### src/rtl/level_timer_pkg.sv
`default_nettype none
// ============================================================================
// Module      : level_timer_pkg
// Description : Shared types, constants and BCD helpers for the level clock.
// Revision    : 1.0 - initial release
// ============================================================================
package level_timer_pkg;

    typedef enum logic [1:0] {
        ST_IDLE    = 2'd0,
        ST_RUN     = 2'd1,
        ST_PAUSE   = 2'd2,
        ST_EXPIRED = 2'd3
    } state_t;

    localparam logic [11:0] c_BCD_MAX = 12'h999;

    // Also used on elaboration-time parameters to build BCD constants.
    function automatic logic [11:0] to_bcd3(input int unsigned v);
        return {4'(v / 100), 4'((v / 10) % 10), 4'(v % 10)};
    endfunction

    function automatic logic [9:0] bcd3_to_bin(input logic [11:0] b);
        return 10'(b[11:8]) * 10'd100 + 10'(b[7:4]) * 10'd10 + 10'(b[3:0]);
    endfunction

    function automatic logic bcd2_valid(input logic [7:0] b);
        return (b[7:4] <= 4'd9) && (b[3:0] <= 4'd9);
    endfunction

endpackage
`default_nettype wire

### src/rtl/bcd3_step.sv
`default_nettype none
// ============================================================================
// Module      : bcd3_step
// Description : 3-digit BCD value, optional -1 and 2-digit BCD add, clamped
//               to 000..999, with a zero flag on the result.
// Revision    : 1.0 - initial release
// ============================================================================
module bcd3_step
    import level_timer_pkg::*;
(
    input  logic [11:0] i_value,
    input  logic        i_dec_en,
    input  logic [7:0]  i_add_bcd,
    output logic [11:0] o_result,
    output logic        o_zero
);

    logic [10:0] w_sum;
    logic [9:0]  w_sat;

    always_comb begin
        w_sum = {1'b0, bcd3_to_bin(i_value)} + {1'b0, bcd3_to_bin({4'h0, i_add_bcd})};
        if (i_dec_en && (w_sum != 11'd0)) begin
            w_sum = w_sum - 11'd1;
        end
        w_sat    = (w_sum > 11'(bcd3_to_bin(c_BCD_MAX))) ? bcd3_to_bin(c_BCD_MAX) : w_sum[9:0];
        o_result = to_bcd3(32'(w_sat));
        o_zero   = (o_result == 12'h000);
    end

endmodule
`default_nettype wire

### src/rtl/level_timer_ctrl.sv
`default_nettype none
// ============================================================================
// Module      : level_timer_ctrl
// Description : Level countdown in BCD seconds with run/pause control,
//               bonuses, low-time warning, expiry and a frame strobe.
// Revision    : 1.0 - initial release
// ============================================================================
module level_timer_ctrl #(
    parameter int TICKS_PER_SEC = 1000,
    parameter int START_SECS    = 400,
    parameter int WARN_SECS     = 100,
    parameter int FRAME_MS      = 16
) (
    input  logic        mclk,
    input  logic        rst,
    input  logic        tick_1ms,
    input  logic        start,
    input  logic        pause,
    input  logic        resume,
    input  logic        abort,
    input  logic        bonus_req,
    input  logic [7:0]  bonus_bcd,
    output logic [11:0] secs_bcd,
    output logic [1:0]  state,
    output logic        warn,
    output logic        expired,
    output logic        expire_pulse,
    output logic        sec_pulse,
    output logic        frame_pulse
);
    import level_timer_pkg::*;

    localparam int c_MSW = $clog2(TICKS_PER_SEC);
    localparam int c_FW  = (FRAME_MS > 1) ? $clog2(FRAME_MS) : 1;
    localparam logic [11:0]      c_START_BCD  = to_bcd3(START_SECS);
    localparam logic [11:0]      c_WARN_BCD   = to_bcd3(WARN_SECS);
    localparam logic [c_MSW-1:0] c_MS_LAST    = c_MSW'(TICKS_PER_SEC - 1);
    localparam logic [c_FW-1:0]  c_FRAME_LAST = c_FW'(FRAME_MS - 1);

    state_t            r_state, w_state_n;
    logic [11:0]       r_secs, w_secs_n;
    logic [c_MSW-1:0]  r_ms_cnt, w_ms_n;
    logic [c_FW-1:0]   r_frame_cnt;
    logic              r_warn, w_warn_n;
    logic              r_expired, w_expired_n;
    logic              r_expire_pulse, w_expire_pulse_n;
    logic              r_sec_pulse, w_sec_pulse_n;
    logic              r_frame_pulse;

    logic              w_tick_run, w_dec, w_bonus_ok, w_step_zero;
    logic [7:0]        w_add;
    logic [11:0]       w_step;

    // A tick counts only when no abort/start/pause claims the cycle.
    assign w_tick_run = (r_state == ST_RUN) && tick_1ms && !abort && !start && !pause;
    assign w_dec      = w_tick_run && (r_ms_cnt == c_MS_LAST);
    assign w_bonus_ok = bonus_req && bcd2_valid(bonus_bcd)
                        && ((r_state == ST_RUN) || (r_state == ST_PAUSE));
    assign w_add      = w_bonus_ok ? bonus_bcd : 8'h00;

    bcd3_step u_step (
        .i_value   (r_secs),
        .i_dec_en  (w_dec),
        .i_add_bcd (w_add),
        .o_result  (w_step),
        .o_zero    (w_step_zero)
    );

    always_comb begin
        w_state_n        = r_state;
        w_secs_n         = r_secs;
        w_ms_n           = r_ms_cnt;
        w_sec_pulse_n    = 1'b0;
        w_expire_pulse_n = 1'b0;
        if (abort) begin
            w_state_n = ST_IDLE;
            w_secs_n  = c_START_BCD;
            w_ms_n    = '0;
        end else if (start) begin
            w_state_n = ST_RUN;
            w_secs_n  = c_START_BCD;
            w_ms_n    = '0;
        end else begin
            if ((r_state == ST_RUN) && pause) begin
                w_state_n = ST_PAUSE;
            end else if ((r_state == ST_PAUSE) && resume) begin
                w_state_n = ST_RUN;
            end
            if (w_tick_run) begin
                w_ms_n = w_dec ? '0 : r_ms_cnt + 1'b1;
            end
            if (w_dec || w_bonus_ok) begin
                w_secs_n = w_step;
            end
            // Expiry is judged after any coincident bonus has been added.
            if (w_dec) begin
                w_sec_pulse_n = 1'b1;
                if (w_step_zero) begin
                    w_state_n        = ST_EXPIRED;
                    w_expire_pulse_n = 1'b1;
                end
            end
        end
        w_warn_n    = ((w_state_n == ST_RUN) || (w_state_n == ST_PAUSE)) && (w_secs_n <= c_WARN_BCD);
        w_expired_n = (w_state_n == ST_EXPIRED);
    end

    always_ff @(posedge mclk) begin
        if (rst) begin
            r_state        <= ST_IDLE;
            r_secs         <= c_START_BCD;
            r_ms_cnt       <= '0;
            r_warn         <= 1'b0;
            r_expired      <= 1'b0;
            r_expire_pulse <= 1'b0;
            r_sec_pulse    <= 1'b0;
        end else begin
            r_state        <= w_state_n;
            r_secs         <= w_secs_n;
            r_ms_cnt       <= w_ms_n;
            r_warn         <= w_warn_n;
            r_expired      <= w_expired_n;
            r_expire_pulse <= w_expire_pulse_n;
            r_sec_pulse    <= w_sec_pulse_n;
        end
    end

    // Frame strobe free-runs in every state so menus keep animating.
    always_ff @(posedge mclk) begin
        if (rst) begin
            r_frame_cnt   <= '0;
            r_frame_pulse <= 1'b0;
        end else begin
            r_frame_pulse <= 1'b0;
            if (tick_1ms) begin
                if (r_frame_cnt == c_FRAME_LAST) begin
                    r_frame_cnt   <= '0;
                    r_frame_pulse <= 1'b1;
                end else begin
                    r_frame_cnt <= r_frame_cnt + 1'b1;
                end
            end
        end
    end

    assign secs_bcd     = r_secs;
    assign state        = r_state;
    assign warn         = r_warn;
    assign expired      = r_expired;
    assign expire_pulse = r_expire_pulse;
    assign sec_pulse    = r_sec_pulse;
    assign frame_pulse  = r_frame_pulse;

endmodule
`default_nettype wire

### config.mk
export PLATFORM = asap7
export DESIGN_NAME = level_timer_ctrl
export DESIGN_NICKNAME = d
export VERILOG_FILES = /design/src/rtl/level_timer_pkg.sv /design/src/rtl/bcd3_step.sv /design/src/rtl/level_timer_ctrl.sv
export SDC_FILE = /design/constraint.sdc
export NUM_CORES = 1
export LEC_CHECK = 0
export BUFFER_PORTS_ARGS = -buffer_cell BUFx2_ASAP7_75t_R
export CAP_MARGIN = 10
export CORE_MARGIN = 1
export CORE_UTILIZATION = 63
export CORNER = BC
export CTS_CLUSTER_DIAMETER = 15
export CTS_CLUSTER_SIZE = 28
export DETAILED_ROUTE_END_ITERATION = 8
export PLACE_DENSITY = 0.84
export SETUP_SLACK_MARGIN = 2.0
export SLEW_MARGIN = 15
export SYNTH_ARGS = -nofsm -noshare
export SYNTH_HDL_FRONTEND = slang
export SYNTH_HIERARCHICAL = 1
export SYNTH_MINIMUM_KEEP_SIZE = 0
export SYNTH_SLANG_ARGS = --single-unit
### constraint.sdc
# times in ps, capacitances in fF
create_clock -name mclk -period 1124 [get_ports mclk]
set_input_delay 224.8 -clock mclk [delete_from_list [all_inputs] [get_ports mclk]]
set_output_delay 224.8 -clock mclk [all_outputs]
set_load 0.5 [all_outputs]
==> results.sh, run 1 <==
export IMPL_outcome="completed"
export IMPL_max_stage_delay_ps=80
export IMPL_grt_m2_usage=0.244
export IMPL_cts_max_level=2
export IMPL_worstPathArrival_ps=1057
export IMPL_io_pins=35
export IMPL_mostFrequentLayoutCells="AND2x2, INVx1, AO21x1"
export IMPL_ys_seq_elements=33
export IMPL_slew_headroom=0.551
export IMPL_grt_max_degree=29
export IMPL_globalRouteOverflowTotal=0
export IMPL_synth_avg_cell_area_sq_um=0.115
export IMPL_synth_xor_area_share=0.0680
export IMPL_syn_area_sq_um=80.4
export IMPL_whs_ps=44.1
export IMPL_fmax_ghz=0.977
export IMPL_ys_seq_area_frac=0.120
export IMPL_p_leak_nw=62.6
export IMPL_synthTopCellsByArea="DFFHQNx1, AND2x2, AO21x1"
export IMPL_drv_slew=0
export IMPL_insertion_delay_ps=41
export IMPL_hold_viol=0
export IMPL_fill_cells=651
export IMPL_cts_tree="done"
export IMPL_grt_pass1_vias=5789
export IMPL_syn_inst=702
export IMPL_setup_viol=0
export IMPL_start_util=0.647
export IMPL_vias=6555
export IMPL_wirelength_microns=1580
export IMPL_num_nets_final=747
export IMPL_root_buffer="BUFx4"
export IMPL_dpl_worst_slack_ps=59.6
export IMPL_hold_buffers=0
export IMPL_portBuffers=34
export IMPL_place_gp_congestion=0.575
export IMPL_viasPerCell=8.14
export IMPL_dpl_hpwl_microns=1290
export IMPL_required_ps=1157
export IMPL_yosys_warnings=33
export IMPL_worstMarginPinSlew_ps=144
export IMPL_hp_class="register to register"
export IMPL_drive_gt1_frac=0.376
export IMPL_fin_ws_ps=101
export IMPL_die_y_microns=13.3
export IMPL_cts_path_max_buffers=2
export IMPL_grt_busiest_layer="M2"
export IMPL_wl_per_cell_microns=1.96
export IMPL_seqCellArea_sq_um=9.62
export IMPL_synth_top_cell_by_area="DFFHQNx1"
export IMPL_final_util=0.677
export IMPL_ys_types=53
export IMPL_diodes=0
export IMPL_post_route_drc_count=0
export IMPL_powerDensity_mw_per_mm2=1260
export IMPL_fin_crit_ps=1023
export IMPL_multi_input_area_sq_um=65.8
export IMPL_end_kind="register"
export IMPL_cts_sinks=33
export IMPL_synth_comb_area_leader="simple AND/OR/NAND/NOR gates"
export IMPL_fin_cells=805
export IMPL_dieArea_sq_um=177
export IMPL_synth_compound_area_frac=0.346
export IMPL_critical_path_class="primary input to register"
export IMPL_slowest_stage="FAx1"
export IMPL_drv_cap=0
export IMPL_syn_num_nets=727
export IMPL_area_delta_synth_final_pct=4.60
export IMPL_skew_ps=2.17
export IMPL_fin_crit_sh=0.911
export IMPL_synthArstFlopShare=0
export IMPL_grt_use_m4=0.0163
export IMPL_dieWidth_microns=13.3
export IMPL_rows=41
export IMPL_grt_pass1_wl_microns=2600
export IMPL_clk_pin_slew_ps=16
export IMPL_synthSimpleGateAreaFrac=0.363
export IMPL_grt_use_m3=0.234
export IMPL_peakVddDrop_v=0.000735
export IMPL_rsz0062_at_grt="no"
export IMPL_dp_cells=797
export IMPL_drtIter0Drc=188
export IMPL_synthAdderAreaFrac=0.0408
export IMPL_track_usage=0.106
export IMPL_cp_start_kind="primary input"
export IMPL_crit_path_max_fanout=17
export IMPL_dr_pass1_iters=4
export IMPL_finalSetupTns_ps=0
export IMPL_core_area_sq_um=124
export IMPL_postCtsSetupBuffers=0
export IMPL_ant_nets=0
export IMPL_cts_made_buffers=5
export IMPL_mostFrequentLayoutCell="AND2x2"
export IMPL_synth_top_area_frac=0.120
export IMPL_cts_resized=0
export IMPL_synth_main_ff_cell="DFFHQNx1"
==> flip-flops by register name (all words and copies together), names as in the netlist <==
register and flops:
sec_pulse 1, frame_pulse 1, warn 1, state 2
r_frame_cnt 4, r_ms_cnt 10, expired 1, secs_bcd 12
expire_pulse 1
==> synthesized netlist by cell type (12+ instances only) <==
cell type and n:
DFFHQNx1 33, NAND2x1 39, OA211x2 13, OAI21x1 18
AND3x1 48, XNOR2x2 23, AOI21x1 16, AO21x1 63
OA21x2 36, INVx1 64, AND2x2 71, OR2x2 22
OR3x1 31, BUFx2 12, AOI211x1 12, NOR2x1 35
==> report_power, final <==
group / internal, mW / leakage [nW] / switching, mW / total [mW]
registers: 0.0445 / 5.39 / 0.000307 / 0.0448
clock network: 0.0195 / 0.777 / 0.0166 / 0.0361
logic: 0.0116 / 56.4 / 0.0134 / 0.0251
==> layer usage <==
layer / share of wire / wire, microns
M7: 0 / 0
M5: 0.015 / 24
M4: 0.086 / 135
M2: 0.37 / 582
M6: 0 / 0
M3: 0.53 / 836
==> path summary, 6_finish.rpt <==
| path | from | to | slack (ps) | depth (start not counted) |
|---|---|---|---|---|
| worst max-delay path | bonus_bcd[6] | warn | 101 | 29 |
| worst min-delay path | r_frame_cnt[3] | frame_pulse | 44 | 2 |
| worst max register to register | secs_bcd[4] | warn | 155 | 28 |
| worst min register to register | r_frame_cnt[3] | frame_pulse | 44 | 2 |
==> cells by family (layout without fill, tap and decap cells) <==
kind of cell               after synthesis  in the layout
AOI/OAI and AO/OA                      224            224
buffers and inverters                   87            108
DFF                                     33             33
and+or+nand+nor                        304            304
xor gates and xnor gates                34             34
adders and majority gates               20             20
==> critical path: cells and delay by family <==
kind | cells | cell delay, ps
compound gates | 13 | 329
fa+ha+maj | 2 | 158
xor+xnor | 1 | 29
simple gates | 10 | 279
buf+inv | 3 | 27
==> metrics by stage <==
step	area [sq um]	total power [mW]
detailed placement	83.2	0.0713
CTS	84.1	0.106
global placement	83.2	0.0709
finish	84.1	0.106
global route	84.1	0.108
floorplan	80.4	0.0684
==> final cells by class <==
| cell class | count | share of cell area |
|---|---|---|
| multi-input cells | 582 | 0.782 |
| flip-flops and latches | 33 | 0.114 |
| well taps | 82 | 0.0284 |
| inverters | 66 | 0.0347 |
| clock inverters | 1 | 0.00121 |
| clock buffers | 7 | 0.0102 |
| repair buffers | 34 | 0.0295 |
Power figures use the tool's default switching activity.
==> run 2: changes to the inputs <==
--- a/config.mk
+++ b/config.mk
@@ -5,6 +5,7 @@
 export SDC_FILE = /design/constraint.sdc
 export NUM_CORES = 1
 export LEC_CHECK = 0
+export ABC_AREA = 1
 export BUFFER_PORTS_ARGS = -buffer_cell BUFx2_ASAP7_75t_R
 export CAP_MARGIN = 10
 export CORE_MARGIN = 1
==> results.sh, run 2 <==
export IMPL_area_delta_synth_final_pct=5.79
export IMPL_rr_worst_depth=46
export IMPL_globalRouteOverflowTotal=0
export IMPL_hold_viol=0
export IMPL_drive_gt1_frac=0.231
export IMPL_yosys_warnings=33
export IMPL_root_buffer="BUFx4"
export IMPL_setup_viol=0
export IMPL_wl_per_cell_microns=1.66
export IMPL_slew_headroom=0.611
export IMPL_hp_class="register to register"
export IMPL_required_ps=1164
export IMPL_clk_pin_slew_ps=15
export IMPL_mostFrequentLayoutCell="INVx1"
export IMPL_core_area_sq_um=131
export IMPL_viasPerCell=6.75
export IMPL_end_kind="register"
export IMPL_cts_tree="done"
export IMPL_io_pins=35
export IMPL_drv_cap=0
export IMPL_dieArea_sq_um=186
export IMPL_post_synth_top_count_cell="INVx1"
export IMPL_synth_top_cell_by_area="NAND2x1"
export IMPL_rows=42
export IMPL_drv_slew=0
export IMPL_ant_nets=0
export IMPL_syn_area_sq_um=85.3
export IMPL_largest_reg_flops=12
export IMPL_track_usage=0.106
export IMPL_ys_types=40
export IMPL_ys_seq_elements=33
export IMPL_synthArstFlopShare=0
export IMPL_power_mw=0.148
export IMPL_cp_common_cell="NOR2x1"
export IMPL_syn_inst=803
export IMPL_crit_path_max_fanout=9
export IMPL_fmax_ghz=0.933
export IMPL_syn_num_nets=828
export IMPL_synth_main_ff_cell="DFFHQNx1"
export IMPL_wirelength_microns=1520
export IMPL_cts_max_level=2
export IMPL_holdPathStages=1
export IMPL_grt_max_degree=16
export IMPL_dpl_hpwl_microns=1320
export IMPL_insertion_delay_ps=41
export IMPL_dr_pass1_iters=3
export IMPL_dieWidth_microns=13.6
export IMPL_vias=6201
export IMPL_grt_pass1_vias=6041
export IMPL_grt_pass1_wl_microns=2620
export IMPL_skew_ps=2.55
export IMPL_worstMarginPinSlew_ps=124
export IMPL_diodes=0
export IMPL_slowest_stage="FAx1"
export IMPL_synthTopCellsByArea="NAND2x1, AOI21x1, DFFHQNx1"
export IMPL_num_nets_final=859
export IMPL_cts_path_max_buffers=2
export IMPL_mostFrequentLayoutCells="INVx1, NAND2x1, NOR2x1"
export IMPL_drtIter0Drc=93
export IMPL_fin_crit_sh=0.954
export IMPL_ys_seq_area_frac=0.113
export IMPL_fin_crit_ps=1072
export IMPL_max_stage_delay_ps=48
export IMPL_synth_avg_cell_area_sq_um=0.106
export IMPL_portBuffers=34
export IMPL_cts_resized=0
export IMPL_rsz0062_at_grt="no"
export IMPL_cp_start_kind="primary input"
export IMPL_post_route_drc_count=0
export IMPL_worstPathArrival_ps=1111
export IMPL_netlist_top_cells_count="INVx1, NAND2x1, NOR2x1"
export IMPL_cts_sinks=33
export IMPL_critical_path_class="primary input to register"
export IMPL_place_gp_congestion=0.592
export IMPL_p_leak_nw=63.8
export IMPL_die_y_microns=13.6
export IMPL_final_util=0.689
export IMPL_start_util=0.651
export IMPL_outcome="completed"
export IMPL_powerDensity_mw_per_mm2=1650
export IMPL_synth_top_area_frac=0.126
export IMPL_peakVddDrop_v=0.000742
export IMPL_cts_made_buffers=5
-- run 2: cell type report --
class	count	area, sq um
Clock buffer	7	1.06
Tap cell	84	2.45
Fill cell	671	40.8
Inverter	148	6.81
Multi-Input combinational cell	609	67.5
Timing Repair Buffer	37	2.74
Sequential cell	33	9.62
-- run 2: worst max-delay path, delay by kind of cell --
family | cells | cell delay (ps)
fa+ha+maj | 3 | 105
xor+xnor | 1 | 28
simple gates | 23 | 347
buf+inv | 9 | 137
compound gates | 16 | 257
-- run 2: kinds of logic after synthesis --
kind of cell / after synthesis / share of synthesized area
AO/OA/AOI/OAI: 208 / 0.284
flip-flops: 33 / 0.113
XOR/XNOR: 45 / 0.0848
AND/OR/NAND/NOR: 346 / 0.400
adder cells (fa/ha/maj): 10 / 0.0231
buffers and inverters: 161 / 0.0952
-- run 2: metrics by stage --
step	setup TNS, ps	hold slack, ps	area (sq um)	instances	setup WS, ps
after floorplan	0	40.9	85.3	803	73.3
after global placement	0	42.7	88.9	908	24.2
after detailed placement	-1.86	43.8	88.9	908	-1.86
after CTS	0	44.3	90.0	915	42.9
after global routing	0	45.2	90.2	918	4.17
final	0	43.9	90.2	918	52.1
-- run 2: per-layer routing --
layer,wire [microns],up-vias,GRT usage,share of wire
M1,-,2557,-,-
M2,551,3370,0.229,0.36
M3,832,242,0.241,0.55
M4,109,30,0.0153,0.072
M5,28,2,0.0194,0.018
M6,0,0,0,0
M7,0,-,0,0
-- run 2: repair_timing --
action,4_1_cts,5_1_grt
setup endpoints to repair,0,1
hold buffers,0,0
setup buffers,0,3
-- run 2: path summary, 6_finish.rpt --
path,from,end,slack (ps)
min reg2reg,r_ms_cnt[9],r_ms_cnt[9],44
min,r_ms_cnt[9],r_ms_cnt[9],44
max,bonus_bcd[1],warn,52
max reg2reg,secs_bcd[4],warn,110
-- run 2: power by group --
part	switching [mW]	leakage [nW]	internal [mW]	total, mW
combinational	0.0401	57.5	0.0228	0.0630
sequential	0.000286	5.39	0.0446	0.0449
clock	0.0160	0.924	0.0246	0.0406
==> run 3: changes to the inputs <==
--- a/config.mk
+++ b/config.mk
@@ -5,7 +5,6 @@
 export SDC_FILE = /design/constraint.sdc
 export NUM_CORES = 1
 export LEC_CHECK = 0
-export ABC_AREA = 1
 export BUFFER_PORTS_ARGS = -buffer_cell BUFx2_ASAP7_75t_R
 export CAP_MARGIN = 10
 export CORE_MARGIN = 1
==> constraint.sdc (replaced) <==
# times in ps, capacitances in fF
create_clock -name mclk -period 1124 [get_ports mclk]
set_input_delay 0 -clock mclk [delete_from_list [all_inputs] [get_ports mclk]]
set_output_delay 0 -clock mclk [all_outputs]
set_load 0.5 [all_outputs]
==> results.sh, run 3 (same netlist as run 1, synthesis figures left out) <==
export IMPL_drtIter0Drc=146
export IMPL_dpl_hpwl_microns=1270
export IMPL_rr_worst_depth=28
export IMPL_powerDensity_mw_per_mm2=1190
export IMPL_cts_tree="done"
export IMPL_crit_path_max_fanout=17
export IMPL_switching_share=0.315
export IMPL_area_delta_synth_final_pct=5.46
export IMPL_combPwrFrac=0.257
export IMPL_worstPathArrival_ps=999
export IMPL_insertion_delay_ps=42
export IMPL_setup_viol=0
export IMPL_drv_cap=0
export IMPL_core_area_sq_um=124
export IMPL_dr_wl_m3_microns=797
export IMPL_dr_pass1_iters=4
export IMPL_drv_slew=0
export IMPL_cts_made_buffers=5
export IMPL_finalSetupTns_ps=0
export IMPL_io_pins=35
export IMPL_cts_resized=0
export IMPL_clk_pin_slew_ps=18
export IMPL_globalRouteOverflowTotal=0
export IMPL_critPathTopFamily="compound AO/OA/AOI/OAI gates"
export IMPL_rows=41
export IMPL_dr_wl_m4_microns=157
export IMPL_grt_pass1_wl_microns=2600
export IMPL_startpoint="secs_bcd[4]"
export IMPL_fin_crit_sh=0.858
export IMPL_diodes=0
export IMPL_critical_path_class="register to register"
export IMPL_grt_pass1_vias=5805
export IMPL_power_switching_mw=0.0318
export IMPL_die_y_microns=13.3
export IMPL_largest_reg_flops=12
export IMPL_max_stage_delay_ps=93
export IMPL_crit_buf_inv=3
export IMPL_hold_start="abort"
export IMPL_required_ps=1158
export IMPL_r2r_start="secs_bcd[4]"
export IMPL_cts_sinks=33
export IMPL_skew_ps=2.52
export IMPL_outcome="completed"
export IMPL_drive_gt1_frac=0.386
export IMPL_ant_nets=0
export IMPL_min_to="secs_bcd[11]"
export IMPL_dieWidth_microns=13.3
export IMPL_reg2reg_to="warn"
export IMPL_wl_per_cell_microns=1.91
export IMPL_wirelength_microns=1560
export IMPL_mostFrequentLayoutCell="AND2x2"
export IMPL_power_frac_seq=0.444
export IMPL_end_kind="register"
export IMPL_portBuffers=34
export IMPL_peakVddDrop_v=0.000726
export IMPL_post_route_drc_count=0
export IMPL_viasPerCell=8.02
export IMPL_slowest_stage="FAx1"
export IMPL_rsz0062_at_grt="no"
export IMPL_holdPathStages=4
export IMPL_num_nets_final=759
export IMPL_hp_class="primary input to register"
export IMPL_grt_max_degree=29
export IMPL_pwr_share_clk=0.300
export IMPL_fmax_ghz=1.04
export IMPL_track_usage=0.105
export IMPL_place_area_sq_um=83.2
export IMPL_worstMarginPinSlew_ps=141
export IMPL_postCtsSetupBuffers=0
export IMPL_vias=6553
export IMPL_hold_viol=0
export IMPL_cts_path_max_buffers=2
export IMPL_p_leak_nw=63.0
export IMPL_cp_start_kind="register"
export IMPL_root_buffer="BUFx4"
export IMPL_dieArea_sq_um=177
export IMPL_cp_common_cell="FAx1"
export IMPL_cts_max_level=2
export IMPL_place_gp_congestion=0.600
export IMPL_design_area_sq_um=84.8
export IMPL_fin_crit_ps=965
export IMPL_rrSetupSlack_ps=159
export IMPL_mostFrequentLayoutCells="AND2x2, INVx1, AO21x1"
export IMPL_wl_m2_microns=573
export IMPL_slew_headroom=0.559
export IMPL_internal_power_mw=0.0691
export IMPL_start_util=0.647
==> run 3: cell types whose count changed in the layout (fill, tap and decap cells not counted), moves of 33 or more <==
cell     change
INVx1       -71
NAND2x1     -84
AO21x1      +50
AND3x1      +33
NOR2x1      -75
AOI21x1     -75
AND2x2      +39
OAI21x1     -57
==> run 3: power groups by stage <==
stage          clock network (mW)  logic (mW)  registers [mW]
4_1_cts                    0.0303      0.0257          0.0448
3_5_place_dp                    0      0.0248          0.0464
6_report                   0.0302      0.0259          0.0448
3_3_place_gp                    0      0.0245          0.0464
2_1_floorplan                   0      0.0220          0.0464
5_1_grt                    0.0316      0.0268          0.0447
==> run 3: worst min-delay path, cell delays in order <==
cell	delay, ps
BUFx2	10
BUFx2	14
OR3x1	20
NOR2x1	12
==> run 3: how the worst max path moves through the flow <==
stage	endpoint	slack, ps	cells past startpoint
2_1_floorplan	warn	259	30
6_report	warn	159	28
5_1_grt	warn	126	28
3_3_place_gp	warn	191	28
4_1_cts	warn	168	28
3_5_place_dp	warn	168	28
==> run 3: repair_timing <==
action / CTS / global route
setup endpoints to repair: 0 / 0
hold buffers: 12 / 0
endpoints found under the hold margin: 12 / 0
==> run 3: stage by stage <==
stage                     hold slack [ps]  cells  power, mW  setup WS (ps)   util
after floorplan                      4.05    702     0.0684            259      -
after global placement               19.8    797     0.0710            191  0.669
after detailed placement             20.3    797     0.0712            168  0.669
after CTS                            1.50    817      0.101            168  0.682
after global routing                0.959    817      0.103            126  0.682
final                                1.64    817      0.101            159  0.682
==> run 3: final cells by class <==
cell class	instances	area, sq um
Inverter	66	2.92
Clock buffer	5	0.510
Fill cell	639	39.5
Clock inverter	3	0.262
Sequential cell	33	9.62
Tap cell	82	2.39
Multi-Input combinational cell	582	65.8
Timing Repair Buffer	46	3.35
==> run 3: metal layers <==
metal / track usage / vias up / part of all wire
M7: 0 / - / 0
M6: 0 / 0 / 0
M5: 0.0172 / 0 / 0.018
M4: 0.0190 / 35 / 0.10
M3: 0.225 / 375 / 0.51
M2: 0.246 / 3542 / 0.37
M1: - / 2601 / -
